**src/rtl/sap_acc_datapath_if.sv**
```systemverilog
// rtl/sap_acc_datapath_if.sv - strobe/bus bundle between the SAP sequencer side and the accumulator datapath
// Optional ALU_PARITY_EN adds the registered alu_p result-parity output.
interface sap_acc_datapath_if #(
  parameter int WIDTH = 4
);
  logic [3:0]       opcode;
  logic [WIDTH-1:0] ram_to_a;
  logic [WIDTH-1:0] ram_to_b;
  logic [WIDTH-1:0] tmp_to_b;
  logic [WIDTH-1:0] tmp_to_alu;
  logic             carry_in;
  logic             LaRam, Lab, LaALU;
  logic             Eatmp, EaRAM, EaOut, EaCarry;
  logic             Lbtmp, LbALU, Lcarry, Lpop;
  logic             Eba, Epush, Ercl;
  logic             Eu;
  logic [WIDTH-1:0] a_to_tmp;
  logic [WIDTH-1:0] a_to_ram;
  logic [WIDTH-1:0] a_to_out;
  logic [WIDTH-1:0] b_to_ram;
  logic             carry_from_a;
  logic             carry_from_b;
  logic             alu_z;
  logic             alu_c;
  logic [WIDTH-1:0] a_q;
  logic [WIDTH-1:0] b_q;
`ifdef ALU_PARITY_EN
  logic             alu_p;
`endif

  modport master (
`ifdef ALU_PARITY_EN
    input  alu_p,
`endif
    output opcode, ram_to_a, ram_to_b, tmp_to_b, tmp_to_alu, carry_in,
    output LaRam, Lab, LaALU, Eatmp, EaRAM, EaOut, EaCarry,
    output Lbtmp, LbALU, Lcarry, Lpop, Eba, Epush, Ercl, Eu,
    input  a_to_tmp, a_to_ram, a_to_out, b_to_ram, carry_from_a, carry_from_b,
    input  alu_z, alu_c, a_q, b_q
  );

  modport slave (
`ifdef ALU_PARITY_EN
    output alu_p,
`endif
    input  opcode, ram_to_a, ram_to_b, tmp_to_b, tmp_to_alu, carry_in,
    input  LaRam, Lab, LaALU, Eatmp, EaRAM, EaOut, EaCarry,
    input  Lbtmp, LbALU, Lcarry, Lpop, Eba, Epush, Ercl, Eu,
    output a_to_tmp, a_to_ram, a_to_out, b_to_ram, carry_from_a, carry_from_b,
    output alu_z, alu_c, a_q, b_q
  );
endinterface

```
**src/rtl/sap_acc_datapath.sv**
```systemverilog
// rtl/sap_acc_datapath.sv - SAP accumulator slice: A/B registers, ALU with registered result and flags
// Optional ALU_PARITY_EN registers even parity of the ALU result on Eu as alu_p.
module sap_acc_datapath #(
  parameter int WIDTH = 4
) (
  input logic                 clk,
  input logic                 reset,
  sap_acc_datapath_if.slave   bus
);
  logic [WIDTH-1:0] a_reg, b_reg, res_reg;
  logic             z_reg, c_reg, cfb_reg;
  logic [WIDTH:0]   sum;
  logic [WIDTH-1:0] alu_res;
  logic             alu_cy;
  logic [WIDTH-1:0] a_next, b_next;

  // Subtractions keep the borrow in the extra top bit of the zero-extended difference.
  always_comb begin
    sum = {1'b0, a_reg};
    case (bus.opcode)
      4'b0001: sum = {1'b0, a_reg} + {1'b0, b_reg};
      4'b0010: sum = {1'b0, a_reg} - {1'b0, b_reg};
      4'b0100: sum = {1'b0, a_reg & b_reg};
      4'b0101: sum = {1'b0, a_reg | b_reg};
      4'b0110: sum = {1'b0, a_reg ^ b_reg};
      4'b1000: sum = {1'b0, a_reg} + {1'b0, bus.tmp_to_alu};
      4'b1001: sum = {1'b0, a_reg} - {1'b0, bus.tmp_to_alu};
      4'b1010: sum = {1'b0, a_reg} + (WIDTH+1)'(1);
      4'b1011: sum = {1'b0, a_reg} - (WIDTH+1)'(1);
      4'b1110: sum = {1'b0, ~a_reg};
      default: sum = {1'b0, a_reg};
    endcase
    alu_res = sum[WIDTH-1:0];
    alu_cy  = sum[WIDTH];
  end

  // Lab without Eba loads 0, which lets the XCHG sequence reuse the gated B path.
  always_comb begin
    a_next = a_reg;
    if (bus.LaRam)      a_next = bus.ram_to_a;
    else if (bus.Lab)   a_next = bus.Eba ? b_reg : '0;
    else if (bus.LaALU) a_next = res_reg;
  end

  always_comb begin
    b_next = b_reg;
    if (bus.Lpop)        b_next = bus.ram_to_b;
    else if (bus.Lbtmp)  b_next = bus.tmp_to_b;
    else if (bus.LbALU)  b_next = res_reg;
    else if (bus.Lcarry) b_next = {{(WIDTH-1){1'b0}}, bus.carry_in};
    else if (bus.Ercl)   b_next = {b_reg[WIDTH-2:0], bus.carry_in};
  end

  always_ff @(posedge clk) begin
    if (reset) begin
      a_reg   <= '0;
      b_reg   <= '0;
      res_reg <= '0;
      z_reg   <= 1'b0;
      c_reg   <= 1'b0;
      cfb_reg <= 1'b0;
    end else begin
      a_reg <= a_next;
      b_reg <= b_next;
      if (bus.Ercl && !(bus.Lpop || bus.Lbtmp || bus.LbALU || bus.Lcarry))
        cfb_reg <= b_reg[WIDTH-1];
      if (bus.Eu) begin
        res_reg <= alu_res;
        z_reg   <= (alu_res == '0);
        c_reg   <= alu_cy;
      end
    end
  end

`ifdef ALU_PARITY_EN
  logic p_reg;
  always_ff @(posedge clk) begin
    if (reset)       p_reg <= 1'b0;
    else if (bus.Eu) p_reg <= ^alu_res;
  end
  assign bus.alu_p = p_reg;
`endif

  assign bus.a_to_tmp     = bus.Eatmp ? a_reg : '0;
  assign bus.a_to_ram     = bus.EaRAM ? a_reg : '0;
  assign bus.a_to_out     = bus.EaOut ? a_reg : '0;
  assign bus.b_to_ram     = bus.Epush ? b_reg : '0;
  assign bus.carry_from_a = bus.EaCarry ? a_reg[WIDTH-1] : 1'b0;
  assign bus.carry_from_b = cfb_reg;
  assign bus.alu_z        = z_reg;
  assign bus.alu_c        = c_reg;
  assign bus.a_q          = a_reg;
  assign bus.b_q          = b_reg;
endmodule

```
**src/flat_wrapper.sv**
```systemverilog
// flat-port wrapper written by rule: the top's interface ports become plain ports
module sap_acc_datapath_flat 
#(
  parameter int WIDTH = 4
)
  (clk, reset, bus_opcode, bus_ram_to_a, bus_ram_to_b, bus_tmp_to_b, bus_tmp_to_alu, bus_carry_in, bus_LaRam, bus_Lab, bus_LaALU, bus_Eatmp, bus_EaRAM, bus_EaOut, bus_EaCarry, bus_Lbtmp, bus_LbALU, bus_Lcarry, bus_Lpop, bus_Eba, bus_Epush, bus_Ercl, bus_Eu, bus_a_to_tmp, bus_a_to_ram, bus_a_to_out, bus_b_to_ram, bus_carry_from_a, bus_carry_from_b, bus_alu_z, bus_alu_c, bus_a_q, bus_b_q);
  sap_acc_datapath_if #(.WIDTH(WIDTH)) bus_i ();
  input logic clk;
  input logic reset;
  input wire logic [$bits(bus_i.opcode)-1:0] bus_opcode;
  input wire logic [$bits(bus_i.ram_to_a)-1:0] bus_ram_to_a;
  input wire logic [$bits(bus_i.ram_to_b)-1:0] bus_ram_to_b;
  input wire logic [$bits(bus_i.tmp_to_b)-1:0] bus_tmp_to_b;
  input wire logic [$bits(bus_i.tmp_to_alu)-1:0] bus_tmp_to_alu;
  input wire logic [$bits(bus_i.carry_in)-1:0] bus_carry_in;
  input wire logic [$bits(bus_i.LaRam)-1:0] bus_LaRam;
  input wire logic [$bits(bus_i.Lab)-1:0] bus_Lab;
  input wire logic [$bits(bus_i.LaALU)-1:0] bus_LaALU;
  input wire logic [$bits(bus_i.Eatmp)-1:0] bus_Eatmp;
  input wire logic [$bits(bus_i.EaRAM)-1:0] bus_EaRAM;
  input wire logic [$bits(bus_i.EaOut)-1:0] bus_EaOut;
  input wire logic [$bits(bus_i.EaCarry)-1:0] bus_EaCarry;
  input wire logic [$bits(bus_i.Lbtmp)-1:0] bus_Lbtmp;
  input wire logic [$bits(bus_i.LbALU)-1:0] bus_LbALU;
  input wire logic [$bits(bus_i.Lcarry)-1:0] bus_Lcarry;
  input wire logic [$bits(bus_i.Lpop)-1:0] bus_Lpop;
  input wire logic [$bits(bus_i.Eba)-1:0] bus_Eba;
  input wire logic [$bits(bus_i.Epush)-1:0] bus_Epush;
  input wire logic [$bits(bus_i.Ercl)-1:0] bus_Ercl;
  input wire logic [$bits(bus_i.Eu)-1:0] bus_Eu;
  output wire logic [$bits(bus_i.a_to_tmp)-1:0] bus_a_to_tmp;
  output wire logic [$bits(bus_i.a_to_ram)-1:0] bus_a_to_ram;
  output wire logic [$bits(bus_i.a_to_out)-1:0] bus_a_to_out;
  output wire logic [$bits(bus_i.b_to_ram)-1:0] bus_b_to_ram;
  output wire logic [$bits(bus_i.carry_from_a)-1:0] bus_carry_from_a;
  output wire logic [$bits(bus_i.carry_from_b)-1:0] bus_carry_from_b;
  output wire logic [$bits(bus_i.alu_z)-1:0] bus_alu_z;
  output wire logic [$bits(bus_i.alu_c)-1:0] bus_alu_c;
  output wire logic [$bits(bus_i.a_q)-1:0] bus_a_q;
  output wire logic [$bits(bus_i.b_q)-1:0] bus_b_q;
  assign bus_i.opcode = bus_opcode;
  assign bus_i.ram_to_a = bus_ram_to_a;
  assign bus_i.ram_to_b = bus_ram_to_b;
  assign bus_i.tmp_to_b = bus_tmp_to_b;
  assign bus_i.tmp_to_alu = bus_tmp_to_alu;
  assign bus_i.carry_in = bus_carry_in;
  assign bus_i.LaRam = bus_LaRam;
  assign bus_i.Lab = bus_Lab;
  assign bus_i.LaALU = bus_LaALU;
  assign bus_i.Eatmp = bus_Eatmp;
  assign bus_i.EaRAM = bus_EaRAM;
  assign bus_i.EaOut = bus_EaOut;
  assign bus_i.EaCarry = bus_EaCarry;
  assign bus_i.Lbtmp = bus_Lbtmp;
  assign bus_i.LbALU = bus_LbALU;
  assign bus_i.Lcarry = bus_Lcarry;
  assign bus_i.Lpop = bus_Lpop;
  assign bus_i.Eba = bus_Eba;
  assign bus_i.Epush = bus_Epush;
  assign bus_i.Ercl = bus_Ercl;
  assign bus_i.Eu = bus_Eu;
  assign bus_a_to_tmp = bus_i.a_to_tmp;
  assign bus_a_to_ram = bus_i.a_to_ram;
  assign bus_a_to_out = bus_i.a_to_out;
  assign bus_b_to_ram = bus_i.b_to_ram;
  assign bus_carry_from_a = bus_i.carry_from_a;
  assign bus_carry_from_b = bus_i.carry_from_b;
  assign bus_alu_z = bus_i.alu_z;
  assign bus_alu_c = bus_i.alu_c;
  assign bus_a_q = bus_i.a_q;
  assign bus_b_q = bus_i.b_q;
  sap_acc_datapath #(.WIDTH(WIDTH)) u_core (.clk(clk), .reset(reset), .bus(bus_i));
endmodule
```
**config.mk**
```make
export PLATFORM = asap7
export DESIGN_NAME = sap_acc_datapath_flat
export DESIGN_NICKNAME = d
export VERILOG_FILES = /design/src/rtl/sap_acc_datapath_if.sv /design/src/rtl/sap_acc_datapath.sv /design/src/flat_wrapper.sv
export SDC_FILE = /design/constraint.sdc
export NUM_CORES = 1
export LEC_CHECK = 0
export BUFFER_PORTS_ARGS = -buffer_cell BUFx2_ASAP7_75t_R
export CAP_MARGIN = 30
export CORE_MARGIN = 1.5
export CORE_UTILIZATION = 40
export CORNER = BC
export CTS_CLUSTER_DIAMETER = 10
export DETAILED_ROUTE_END_ITERATION = 16
export GPL_ROUTABILITY_DRIVEN = 0
export HOLD_SLACK_MARGIN = 12.0
export PLACE_DENSITY = 0.72
export SLEW_MARGIN = 10
export SYNTH_ARGS = -nofsm -noshare
export SYNTH_HDL_FRONTEND = slang
export SYNTH_SLANG_ARGS = --single-unit
```
**constraint.sdc**
```tcl
# times in ps, capacitances in fF
create_clock -name clk -period 650 [get_ports clk]
set_clock_uncertainty 15 [all_clocks]
set_input_delay 65 -clock clk [delete_from_list [all_inputs] [get_ports clk]]
set_output_delay 65 -clock clk [all_outputs]
set_load 1 [all_outputs]
```
* After elaboration in Yosys (flattened, before gate mapping)
Cells that the tools add are included.
** Cells by class
- Bitwise operators :: 4
- Add/subtract/negate cells :: 6
- Muxes and demuxes :: 15
- Reduce and logical (&&, ||, !) cells :: 8
- Eq/ne operators :: 10
** Operators by type and width (count)
- 2-to-1 mux 4 bit :: 13
- case mux 5 bit (10 select lines) :: 1
- equality test 4 bit (second input constant) :: 5
- equality test 4 x 3 -> 1 bit (second input constant) :: 3
- adder 4 x 4 -> 5 bit :: 2
- subtractor 4 x 4 -> 5 bit :: 2
- adder 4 x 1 -> 5 bit (second input constant) :: 1
- nonzero test 5 bit :: 1
- subtractor 4 x 1 -> 5 bit (second input constant) :: 1
- AND 4 bit :: 1
- equality test 4 x 1 -> 1 bit (second input constant) :: 1
- equality test 4 x 2 -> 1 bit (second input constant) :: 1
- zero test 4 bit :: 1
- NOT 4 bit :: 1
- bitwise OR 4 bit :: 1
- XOR 4 bit :: 1
- logical OR 1 bit :: 3
- nonzero test 3 bit :: 1
- logical AND 1 bit :: 1
- zero test 1 bit :: 1
- 2-to-1 mux 1 bit :: 1
** Word-level totals
- Input bits :: 38
- Bits in registers :: 15
- Logic and storage cells :: 49
- Output and inout port bits :: 28

* Logic depth before layout (Yosys ltp)
Gate-level depths: netlist (run 1).
- Word-level depth :: 5
- Mapped depth :: 13

* Worst setup path before layout (run 1)
No wires, ideal clock.
- Path kind :: input to register
- Start point :: in bus_opcode[0]
- End point :: reg u_core.z_reg (netlist: u_core.bus.alu_z)
- Stages :: 13
- Data required time :: 619.6 ps
- Setup slack :: 297.6 ps
- Arrival time :: 322.0 ps
- Path through :: BUFx6f INVx3 AND2x2 OA21x2 NOR2x1 OR3x1 FAx1 INVx1 FAx1 FAx1 OA22x2 AND5x1 AO32x1
** Between the ends
- Word-level cells in the longest chain between the ends :: 3
- Elaborated cells between the ends (all ways) :: 12
** RTL lines
- start, declared :: line flat_wrapper.sv:10 : input wire logic [$bits(bus_i.opcode)-1:0] bus_opcode;
- equality test 4 bit (tied with other cells) :: line sap_acc_datapath.sv:20 : case (bus.opcode)
- case mux 5 bit (10 select lines) (*) :: line sap_acc_datapath.sv:20
- zero test 4 bit (*) :: line sap_acc_datapath.sv:69 : z_reg <= (alu_res == '0);
- end signal, assigned :: line sap_acc_datapath.sv:69
- end, declared :: line sap_acc_datapath.sv:11 : logic z_reg, c_reg, cfb_reg;
Every way passes the cells marked *; elsewhere a longest branch is shown, timed or not.
A chain may end at the register's enable or synchronous reset.

* Worst setup path after layout (run 1)
Ends and elaborated chain as after synthesis.

==> summary.md, run 1 <==
| Metric | Value |
|---|---|
| Synth warn | 1 |
| Htree depth | 1 |
| Share of cells above drive strength 1 | 50.9% |
| Startpoint type of the worst setup path | input port |
| Die H | 10.9 um |
| M3 usage | 11.3% |
| Slowest cell delay on critical path | 40 ps |
| Port bufs | 65 |
| Synthesized cell area | 24.8 um^2 |
| R2R Setup Slk | 326 ps |
| Fin crit share | 52.2% |
| Utilization after layout | 51.1% |
| Syn_nets | 263 |
| Peak supply drop | 1310 uV |
| RSZ-0062 raised after global routing | no |
| Clock-pin slew on the worst setup and hold paths | 21 ps |
| Post-route DRC | 0 |
| CTS tree | built |
| Diodes inserted | 0 |
| Design Area, Final | 30.2 um^2 |
| Cell row count | 28 |
| CTS Buf Count | 3 |
| CTS resizes | 0 |
| Clock tree buffer depth | 2 |
| Worst-path cell chain | BUFx2 -> INVx3 -> AND2x2 -> OA21x2 -> NOR2x1 -> OR3x1 -> FAx1 -> INVx1 -> FAx1 -> FAx1 -> OA22x2 -> AND5x1 -> AO32x1 |
| DR vias | 2,281 |
| Post-Route WL | 649 um |
| Vias per cell | 6.81 |
| R2r worst-path depth | 10 |
| Initial core utilization | 41.9% |
| M2 track demand over resource | 15.2% |
| Gr busiest metal | M2 |
| Hold_sp | u_core.bus.alu_c$_SDFFE_PP0P_ |
| WHS | 29.5 ps |
| Detail Route Antenna Nets | 0 |
| Run status | finished, final reports clean |
| Top cells by area, synth | DFFHQNx1 (18%), AND2x2 (8.5%), OR3x1 (8.5%), OA211x2 (7.1%), NOR2x1 (6.0%) |
| Post-layout min period | 339 ps |
| Worst slew margin | 81.3% |
| Post-synth ARST share | 0% |
| Max Freq | 2950 MHz |
| Vias in the first global route | 2,116 |
| Synthesis-to-finish area growth | 21.9% |
| Cts hold-fix bufs | 0 |
| Worst-Skew Late Latency | 32 ps |
| CTS sink count | 15 |
| Critical path class | input port to flop |
| Final #Nets | 321 |
| First-pass iteration count of the detailed router | 3 |
| Post-CTS setup buffers | 0 |
| Pwr dens | 4460 nW/um^2 |
| Die area | 118 um^2 |
| CORE AREA | 59.2 um^2 |
| Data arrival, critical path | 348 ps |
| DP HPWL | 525 um |
| Seq cells post-synth | 15 |
| Avg Inst Size Synth | 0.112 um^2 |
| M4 GRT Util | 2.56% |
| Share of the synthesized area in the top cell type | 17.6% |
| DP Area | 29.8 um^2 |
| Worst-Margin Slew | 59.7 ps |
| Iteration-0 DRC Markers | 69 |
| Top_reg_cell synth | DFFHQNx1 |
| Max-slew violations | 0 |
| Largest net degree at the start of global routing | 17 |
| Mapped Cells | 222 |
| Synth area leader | DFFHQNx1 |
| Slowest CP cell | FAx1 |
| Hold Fails Final Rpt | 0 |
| CP top delay family | simple AND/OR/NAND/NOR gates |
| First-pass GRT wire length | 1010 um |
| Hold EP | u_core.bus.alu_c$_SDFFE_PP0P_ |
| Gr usage total | 6.34% |
| FF-to-FF Start | u_core.bus.b_q[1]$_SDFFE_PP0P_ |
| Final setup fails | 0 |
| Post-synth cell types | 38 |
| Post-route setup TNS | 0 ps |
| Cell mode on critical path | FAx1 |
| Crit. End Element | flop |
| CP Max Fanout | 9 |
| Die width | 10.9 um |
| Maxcap violations | 0 |
| Total gr overflow | 0 |
| Seq/Total Area, Yosys | 17.6% |
| Leakage power | 18.8 nW |
| Worst path bufs/invs | 3 |
| I/O pin count | 66 |
| Hold Path Class | flop to flop |
| Mean routed wirelength per cell | 1.94 um |
| R2r endpoint | u_core.bus.alu_z$_SDFFE_PP0P_ |
| Worst Hold Depth | 2 |
| CP required | 659 ps |
| Clock root cell | BUFx2 |
-- cells in the mapped netlist (all sizes together), types with 2 or more instances --
cell,count
OA211,15
AOI21,2
OR3,24
NOR2,18
INV,25
AND2,24
AND4,2
FA,3
OAI22,3
BUF,12
NAND2,8
OR4,7
DFFHQN,15
AO32,3
AND3,10
OAI21,4
OR5,2
AO21,13
OR2,3
XNOR2,5
OA21,12
AOI211,4
-- tightest hold or removal path, cell delays in order, from the launching register on --
cell      delay, ps
DFFHQNx1         39
OR3x1            14
OAI21x1           5
-- how the worst max path moves through the flow --
stage                       start                            end  slack [ps]  cells after the start
finish              bus_opcode[0]  u_core.bus.alu_z$_SDFFE_PP0P_         311                     13
global route        bus_opcode[0]  u_core.bus.alu_z$_SDFFE_PP0P_         302                     13
CTS                 bus_opcode[0]  u_core.bus.alu_z$_SDFFE_PP0P_         313                     13
detailed placement  bus_opcode[0]  u_core.bus.alu_z$_SDFFE_PP0P_         273                     13
global placement    bus_opcode[0]  u_core.bus.alu_z$_SDFFE_PP0P_         276                     13
floorplan           bus_opcode[0]  u_core.bus.alu_z$_SDFFE_PP0P_         298                     13
-- placed cells by master (no fill, tap or decap), drive strengths merged, types with 8 or more instances in the layout --
cell type  Yosys  routed
AND2          24      24
AND3          10      10
AO21          13      13
BUF           12      69
DFFHQN        15      15
INV           25      25
NAND2          8       8
NOR2          18      18
OA21          12      12
OA211         15      15
OR3           24      24
-- metal layers --
layer	up-vias	wire length, um
M5	0	30
M7	-	0
M6	0	0
M4	37	81
M1	895	-
M3	174	284
M2	1175	252
-- logic make-up after synthesis --
logic type	after synthesis	share of synthesized area (%)
compound gates	61	28.4
xor+xnor	6	4.00
fa+ha+maj	4	3.00
buf+inv	37	10.7
flops	15	17.6
simple gates	99	36.3
-- report_power, final --
| group | switching, mW | internal, mW | total [mW] |
|---|---|---|---|
| combinational | 0.0291 | 0.0334 | 0.0625 |
| sequential | 0.00552 | 0.0384 | 0.0439 |
| clock | 0.0119 | 0.0166 | 0.0285 |
| total | 0.0466 | 0.0883 | 0.135 |
-- stage by stage --
step	power, mW	instances	setup slack [ps]
floorplan	0.0942	222	298
global placement	0.107	331	276
detailed placement	0.108	331	273
CTS	0.135	335	313
global route	0.139	335	302
finish	0.135	335	311
-- area by class of cell --
cell class	count	area (um^2)
Clock buffer	4	0.452
Fill cell	354	29.0
Inverter	25	1.27
Multi-Input combinational cell	170	17.8
Sequential cell	15	4.37
Tap cell	56	1.63
Timing Repair Buffer	65	4.74
(Power assumes the default switching activity.)
==> inputs of run 2 (changes only) <==
--- a/config.mk
+++ b/config.mk
@@ -5,6 +5,7 @@
 export SDC_FILE = /design/constraint.sdc
 export NUM_CORES = 1
 export LEC_CHECK = 0
+export ABC_AREA = 1
 export BUFFER_PORTS_ARGS = -buffer_cell BUFx2_ASAP7_75t_R
 export CAP_MARGIN = 30
 export CORE_MARGIN = 1.5
@@ -14,7 +15,7 @@
 export DETAILED_ROUTE_END_ITERATION = 16
 export GPL_ROUTABILITY_DRIVEN = 0
 export HOLD_SLACK_MARGIN = 12.0
-export PLACE_DENSITY = 0.72
+export PLACE_DENSITY = 0.71
 export SLEW_MARGIN = 10
 export SYNTH_ARGS = -nofsm -noshare
 export SYNTH_HDL_FRONTEND = slang
==> constraint.sdc (replaced) <==
# times in ps, capacitances in fF
create_clock -name clk -period 320 [get_ports clk]
set_clock_uncertainty 15 [all_clocks]
set_input_delay 32 -clock clk [delete_from_list [all_inputs] [get_ports clk]]
set_output_delay 32 -clock clk [all_outputs]
set_load 1 [all_outputs]
==> run 2 against run 1 <==
Compared with the run above: clock power is 37% higher; final cell count is 27% higher; critical endpoint unchanged; flip-flop and latch count stayed put; utilization is 3.9 points higher; register-to-register slack worse by 310 ps.
==> summary.md, run 2 <==
| Metric | Value |
|---|---|
| Syn_nets | 312 |
| Pwr dens | 7500 nW/um^2 |
| Post-synth cell types | 32 |
| Diodes inserted | 0 |
| R2r worst-path depth | 15 |
| Fill cells | 415 |
| Crit. End Element | flop |
| Htree depth | 1 |
| DP HPWL | 600 um |
| R2R Setup Slk | 18 ps |
| Share of the synthesized area in the top cell type | 15.6% |
| Worst-Margin Slew | 68.2 ps |
| Mean routed wirelength per cell | 1.58 um |
| Top_reg_cell synth | DFFHQNx1 |
| Vias per cell | 5.91 |
| RSZ-0062 raised after global routing | no |
| Largest net degree at the start of global routing | 10 |
| Utilization after layout | 55.0% |
| Synthesized cell area | 28.0 um^2 |
| Post-Route WL | 672 um |
| Die area | 129 um^2 |
| Top cells by area, synth | DFFHQNx1 (16%), NOR2x1 (14%), NAND2x1 (12%), INVx1 (6.7%), AOI21x1 (6.7%) |
| R2r endpoint | u_core.bus.alu_z$_SDFFE_PP0P_ |
| Switching pwr | 0.112 mW |
| Hold Fails Final Rpt | 0 |
| Final #Nets | 406 |
| Slowest CP cell | DFFHQNx1 |
| Detail Route Antenna Nets | 0 |
| Cell row count | 30 |
| Clock root cell | BUFx2 |
| Final setup fails | 0 |
| CTS sink count | 15 |
| Leakage power | 22.6 nW |
| Port bufs | 65 |
| Total gr overflow | 0 |
| Hold_sp | bus_Eu |
| Most frequent cells in the layout | BUFx2 (74), INVx1 (42), NOR2x1 (42), NAND2x1 (36), BUFx3 (31) |
| Internal power | 0.166 mW |
| Commonest cells post-synth | NOR2x1 (44), INVx1 (43), NAND2x1 (38), AOI21x1 (16) |
| Slowest cell delay on critical path | 46 ps |
| CTS Buf Count | 3 |
| Hold Path Class | input port to flop |
| Seq cells post-synth | 15 |
| Worst-path cell chain | BUFx3 -> INVx2 -> NAND2x1 -> AND3x1 -> OR4x1 -> FAx1 -> INVx1 -> FAx1 -> FAx1 -> AOI21x1 -> NOR3x1 -> NAND2x1 -> NOR2x1 -> NAND2x1 -> AOI21x1 |
| FF-to-FF Start | u_core.bus.b_q[0]$_SDFFE_PP0P_ |
| Comb pwr share | 55.3% |
| CP Max Fanout | 3 |
| Startpoint type of the worst setup path | flop |
| DR vias | 2,506 |
| Clock-pin slew on the worst setup and hold paths | 20 ps |
| Commonest non-fill, non-tap cell in the layout | BUFx2 |
| Initial core utilization | 41.5% |
| Switching share of total power | 40.3% |
| Gr usage total | 6.46% |
| Synth warn | 1 |
| Mapped Cells | 271 |
| Post-layout min period | 302 ps |
| Top-count cell post-synth | NOR2x1 |
| CTS resizes | 0 |
| Tot Pwr | 0.278 mW |
| Share of cells above drive strength 1 | 41.5% |
| Synth area leader | DFFHQNx1 |
| First-pass GRT wire length | 1080 um |
| Peak supply drop | 2540 uV |
| CP required | 336 ps |
| Avg Inst Size Synth | 0.103 um^2 |
| Seq pwr share | 30.6% |
| Finished Layout Cells | 424 |
| Max-slew violations | 0 |
| Die H | 11.4 um |
| Clock tree buffer depth | 2 |
| Seq/Total Area, Yosys | 15.6% |
| Placed insts | 415 |
| Run status | finished, final reports clean |
| Hold EP | u_core.res_reg[0]$_SDFFE_PP0P_ |
| Maxcap violations | 0 |
| Post-route DRC | 0 |
| Fin crit share | 94.3% |
| Critical path class | flop to flop |
| Die width | 11.4 um |
| Worst Hold Depth | 3 |
| Worst slew margin | 78.7% |
| CTS tree | built |
| Max Freq | 3310 MHz |
| Clock share of power | 14.1% |
| Data arrival, critical path | 318 ps |
| Vias in the first global route | 2,392 |
| Worst-Skew Late Latency | 31 ps |
| I/O pin count | 66 |
| Post-synth ARST share | 0% |
| Synthesis-to-finish area growth | 32.5% |
| CORE AREA | 67.4 um^2 |
| Iteration-0 DRC Markers | 37 |
| First-pass iteration count of the detailed router | 2 |
-- run 2: per-layer routing --
| layer | share of wire [%] | vias to the layer above | global-route usage [%] | wire [um] |
|---|---|---|---|---|
| M7 | 0 | - | 0 | 0 |
| M6 | 0 | 0 | 0 | 0 |
| M5 | 4.6 | 0 | 1.90 | 31 |
| M4 | 12 | 31 | 1.68 | 83 |
| M3 | 45 | 160 | 12.5 | 303 |
| M2 | 38 | 1272 | 15.3 | 252 |
| M1 | - | 1043 | - | - |
-- run 2: worst max-delay path by stage --
stage                                    from                       endpoint  cells past startpoint  slack (ps)
3_5_place_dp                    bus_opcode[1]  u_core.bus.alu_z$_SDFFE_PP0P_                     15          -7
5_1_grt        u_core.bus.b_q[0]$_SDFFE_PP0P_  u_core.bus.alu_z$_SDFFE_PP0P_                     15           5
6_report       u_core.bus.b_q[0]$_SDFFE_PP0P_  u_core.bus.alu_z$_SDFFE_PP0P_                     15          18
2_1_floorplan                   bus_opcode[3]  u_core.bus.alu_z$_SDFFE_PP0P_                     16         0.5
3_3_place_gp                    bus_opcode[1]  u_core.bus.alu_z$_SDFFE_PP0P_                     15          -5
4_1_cts        u_core.bus.b_q[0]$_SDFFE_PP0P_  u_core.bus.alu_z$_SDFFE_PP0P_                     15          17
-- run 2: what timing repair did --
| item | in CTS | in global routing |
|---|---|---|
| hold endpoints to repair | 6 | 1 |
| hold buffers | 4 | 1 |
| setup buffers | 0 | 0 |
-- run 2: cell families (layout without fill, tap and decap cells) --
family | Yosys count | after routing | share of synthesized area [%]
buf+inv | 64 | 157 | 12.7
xor+xnor | 4 | 4 | 2.29
flops | 15 | 15 | 15.6
fa+ha+maj | 4 | 4 | 2.66
compound gates | 65 | 65 | 25.5
simple gates | 119 | 119 | 41.2
-- run 2: area by class of cell --
type	instances	area [um^2]	share of cell area [%]
multi-input combinational	192	20.3	54.7
sequential	15	4.37	11.8
clock buffer	4	0.292	0.787
tap	60	1.75	4.72
timing repair buffer	101	7.81	21.1
inverter	52	2.55	6.89
-- run 2: worst max-delay path, delay by kind of cell, from the launching register on --
family | cells | cell delay (ps)
flip-flops | 1 | 46
adder cells (fa/ha/maj) | 3 | 86
buffers and inverters | 3 | 39
AO/OA/AOI/OAI | 2 | 24
AND/OR/NAND/NOR | 7 | 91
-- run 2: power by group through the flow --
stage,registers (mW),clock network (mW),logic [mW]
finish,0.0850,0.0391,0.154
global route,0.0853,0.0414,0.162
global placement,0.0875,0,0.152
detailed placement,0.0876,0,0.153
floorplan,0.0829,0,0.118
CTS,0.0851,0.0388,0.154
-- run 2: stage by stage --
step	setup slack, ps	hold WS, ps	setup TNS (ps)	instance area [um^2]
CTS	17.4	12.5	0	37.0
global route	4.95	13.4	0	37.0
global placement	-5.12	30.7	-5.12	36.4
detailed placement	-6.97	31.4	-8.90	36.4
finish	18.2	13.9	0	37.0
floorplan	0.536	30.6	0	28.4
==> inputs of run 3 (changes only) <==
--- a/config.mk
+++ b/config.mk
@@ -6,17 +6,17 @@
 export NUM_CORES = 1
 export LEC_CHECK = 0
 export ABC_AREA = 1
-export BUFFER_PORTS_ARGS = -buffer_cell BUFx2_ASAP7_75t_R
 export CAP_MARGIN = 30
 export CORE_MARGIN = 1.5
 export CORE_UTILIZATION = 40
 export CORNER = BC
 export CTS_CLUSTER_DIAMETER = 10
 export DETAILED_ROUTE_END_ITERATION = 16
+export DONT_BUFFER_PORTS = 1
 export GPL_ROUTABILITY_DRIVEN = 0
 export HOLD_SLACK_MARGIN = 12.0
-export PLACE_DENSITY = 0.71
-export SLEW_MARGIN = 10
+export PLACE_DENSITY = 0.63
+export SLEW_MARGIN = 40
 export SYNTH_ARGS = -nofsm -noshare
 export SYNTH_HDL_FRONTEND = slang
 export SYNTH_SLANG_ARGS = --single-unit
==> run 3 against run 2 <==
Compared with the run above: sequential power increased by 0.6%; non-clock buffer count decreased by 59; combinational power down 14%; global-route usage about the same; critical path depth is 1 lower; flip-flop and latch count did not move; critical path type unchanged.
==> summary.md, run 3 (synthesized netlist as in run 2, its figures left out) <==
| Metric | Value |
|---|---|
| Design Area, Final | 32.7 um^2 |
| WL M4 | 79 um |
| Worst-Margin Slew | 67.7 ps |
| CP required | 330 ps |
| Switching pwr | 0.105 mW |
| Diodes inserted | 0 |
| Most frequent cells in the layout | NOR2x1 (42), INVx1 (41), NAND2x1 (36), BUFx2 (31), AOI21x1 (16) |
| Switching share of total power | 37.9% |
| Initial core utilization | 41.5% |
| WHS | 14.5 ps |
| First-pass iteration count of the detailed router | 2 |
| Utilization after layout | 48.6% |
| Post-Route WL | 685 um |
| Worst-Skew Late Latency | 33 ps |
| DR vias | 2,334 |
| Internal power | 0.172 mW |
| Peak supply drop | 2190 uV |
| Mean routed wirelength per cell | 1.88 um |
| Critical path class | flop to flop |
| Clock tree buffer depth | 2 |
| Post-route DRC | 0 |
| First-pass GRT wire length | 1050 um |
| Hold Fails Final Rpt | 0 |
| Largest net degree at the start of global routing | 10 |
| Routed M3 length | 287 um |
| Final #Nets | 347 |
| Leakage power | 19.5 nW |
| Gr usage total | 6.46% |
| Cell row count | 30 |
| Detail Route Antenna Nets | 0 |
| Setup slack after layout | 14.1 ps |
| Clock-pin slew on the worst setup and hold paths | 22 ps |
| Die area | 129 um^2 |
| Fin crit share | 95.6% |
| Max-slew violations | 0 |
| Comb pwr share | 48.1% |
| Startpoint type of the worst setup path | flop |
| DP Area | 29.9 um^2 |
| Post-layout min period | 306 ps |
| Hold Path Class | input port to flop |
| Crit. End Element | flop |
| M3 usage | 11.7% |
| Run status | finished, final reports clean |
| Clock share of power | 21.0% |
| Data arrival, critical path | 316 ps |
| Commonest non-fill, non-tap cell in the layout | NOR2x1 |
| Max Freq | 3270 MHz |
| Vias in the first global route | 2,156 |
| Final setup fails | 0 |
| Pwr dens | 8460 nW/um^2 |
| DP HPWL | 582 um |
| I/O pin count | 66 |
| Maxcap violations | 0 |
| Iteration-0 DRC Markers | 35 |
| Gr busiest metal | M2 |
| Total gr overflow | 0 |
| CTS Buf Count | 3 |
| M2 track demand over resource | 14.9% |
| CTS sink count | 15 |
| Die width | 11.4 um |
| Seq pwr share | 30.8% |
| CP Max Fanout | 3 |
| Htree depth | 1 |
| WL M2 | 270 um |
| CTS tree | built |
| Port bufs | 0 |
| Synthesis-to-finish area growth | 17.1% |
| Setup WS pre-CTS | 9.01 ps |
| Die H | 11.4 um |
| M4 GRT Util | 2.25% |
| Vias per cell | 6.39 |
| Post-route setup TNS | 0 ps |
| RSZ-0062 raised after global routing | no |
| Worst slew margin | 78.8% |
| Clock root cell | BUFx2 |
| CORE AREA | 67.4 um^2 |
| Share of cells above drive strength 1 | 30.8% |
## run 3: changes by cell type in the layout (fill, tap and decap cells not counted)
cell and change:
AND2x2 -1, INVx2 +1, INVx1 -1, DFFHQNx1 -1
DFFHQNx2 +1, AND2x4 +1, BUFx3 -17, BUFx12 +1
BUFx2 -43
## run 3: what timing repair did
item                                    4_1_cts  5_1_grt
setup buffers                                 0        3
hold buffers                                 29        0
endpoints found under the setup margin        0        1
gates resized for setup                       0        3
endpoints found under the hold margin        13        0
## run 3: layer usage
layer,up-vias,part of all wire [%]
M1,925,-
M2,1238,39
M3,140,42
M4,31,12
M5,0,6.9
M6,0,0
M7,-,0
## run 3: power groups by stage
| stage | sequential, mW | clock, mW | combinational [mW] |
|---|---|---|---|
| after detailed placement | 0.0879 | 0 | 0.120 |
| after floorplan | 0.0829 | 0 | 0.118 |
| after CTS | 0.0852 | 0.0583 | 0.132 |
| after global placement | 0.0877 | 0 | 0.120 |
| final | 0.0855 | 0.0582 | 0.133 |
| after global routing | 0.0858 | 0.0604 | 0.140 |
## run 3: cell type report
type	count	area (um^2)
flip-flops and latches	15	4.39
repair buffers	42	3.27
clock buffers	4	0.452
inverters	52	2.57
multi-input cells	192	20.3
well taps	60	1.75
fillers	407	34.6
## run 3: metrics by stage
stage / power [mW] / std cells
2_1_floorplan: 0.200 / 271
3_3_place_gp: 0.208 / 330
3_5_place_dp: 0.208 / 330
4_1_cts: 0.275 / 363
5_1_grt: 0.286 / 365
6_report: 0.277 / 365
## run 3: worst paths after layout
check	endpoint	depth (start not counted)	slack (ps)	startpoint
worst max-delay path	u_core.bus.alu_z$_SDFFE_PP0P_	14	14	u_core.bus.b_q[1]$_SDFFE_PP0P_
worst min-delay path	u_core.bus.carry_from_b$_SDFFE_PP0P_	3	15	bus_LbALU
worst min register to register	u_core.bus.alu_z$_SDFFE_PP0P_	3	36	u_core.bus.alu_z$_SDFFE_PP0P_
worst max register to register	u_core.bus.alu_z$_SDFFE_PP0P_	14	14	u_core.bus.b_q[1]$_SDFFE_PP0P_
## run 3: critical path, stage by stage, from the launching register on
cell and delay (ps):
DFFHQNx1 49, AND2x4 20, INVx1 5, AND3x1 11, OR4x1 30, FAx1 17
INVx1 14, FAx1 27, FAx1 51, AOI21x1 13, NOR3x1 10, NAND2x1 10
NOR2x1 9, NAND2x1 8, AOI21x1 9
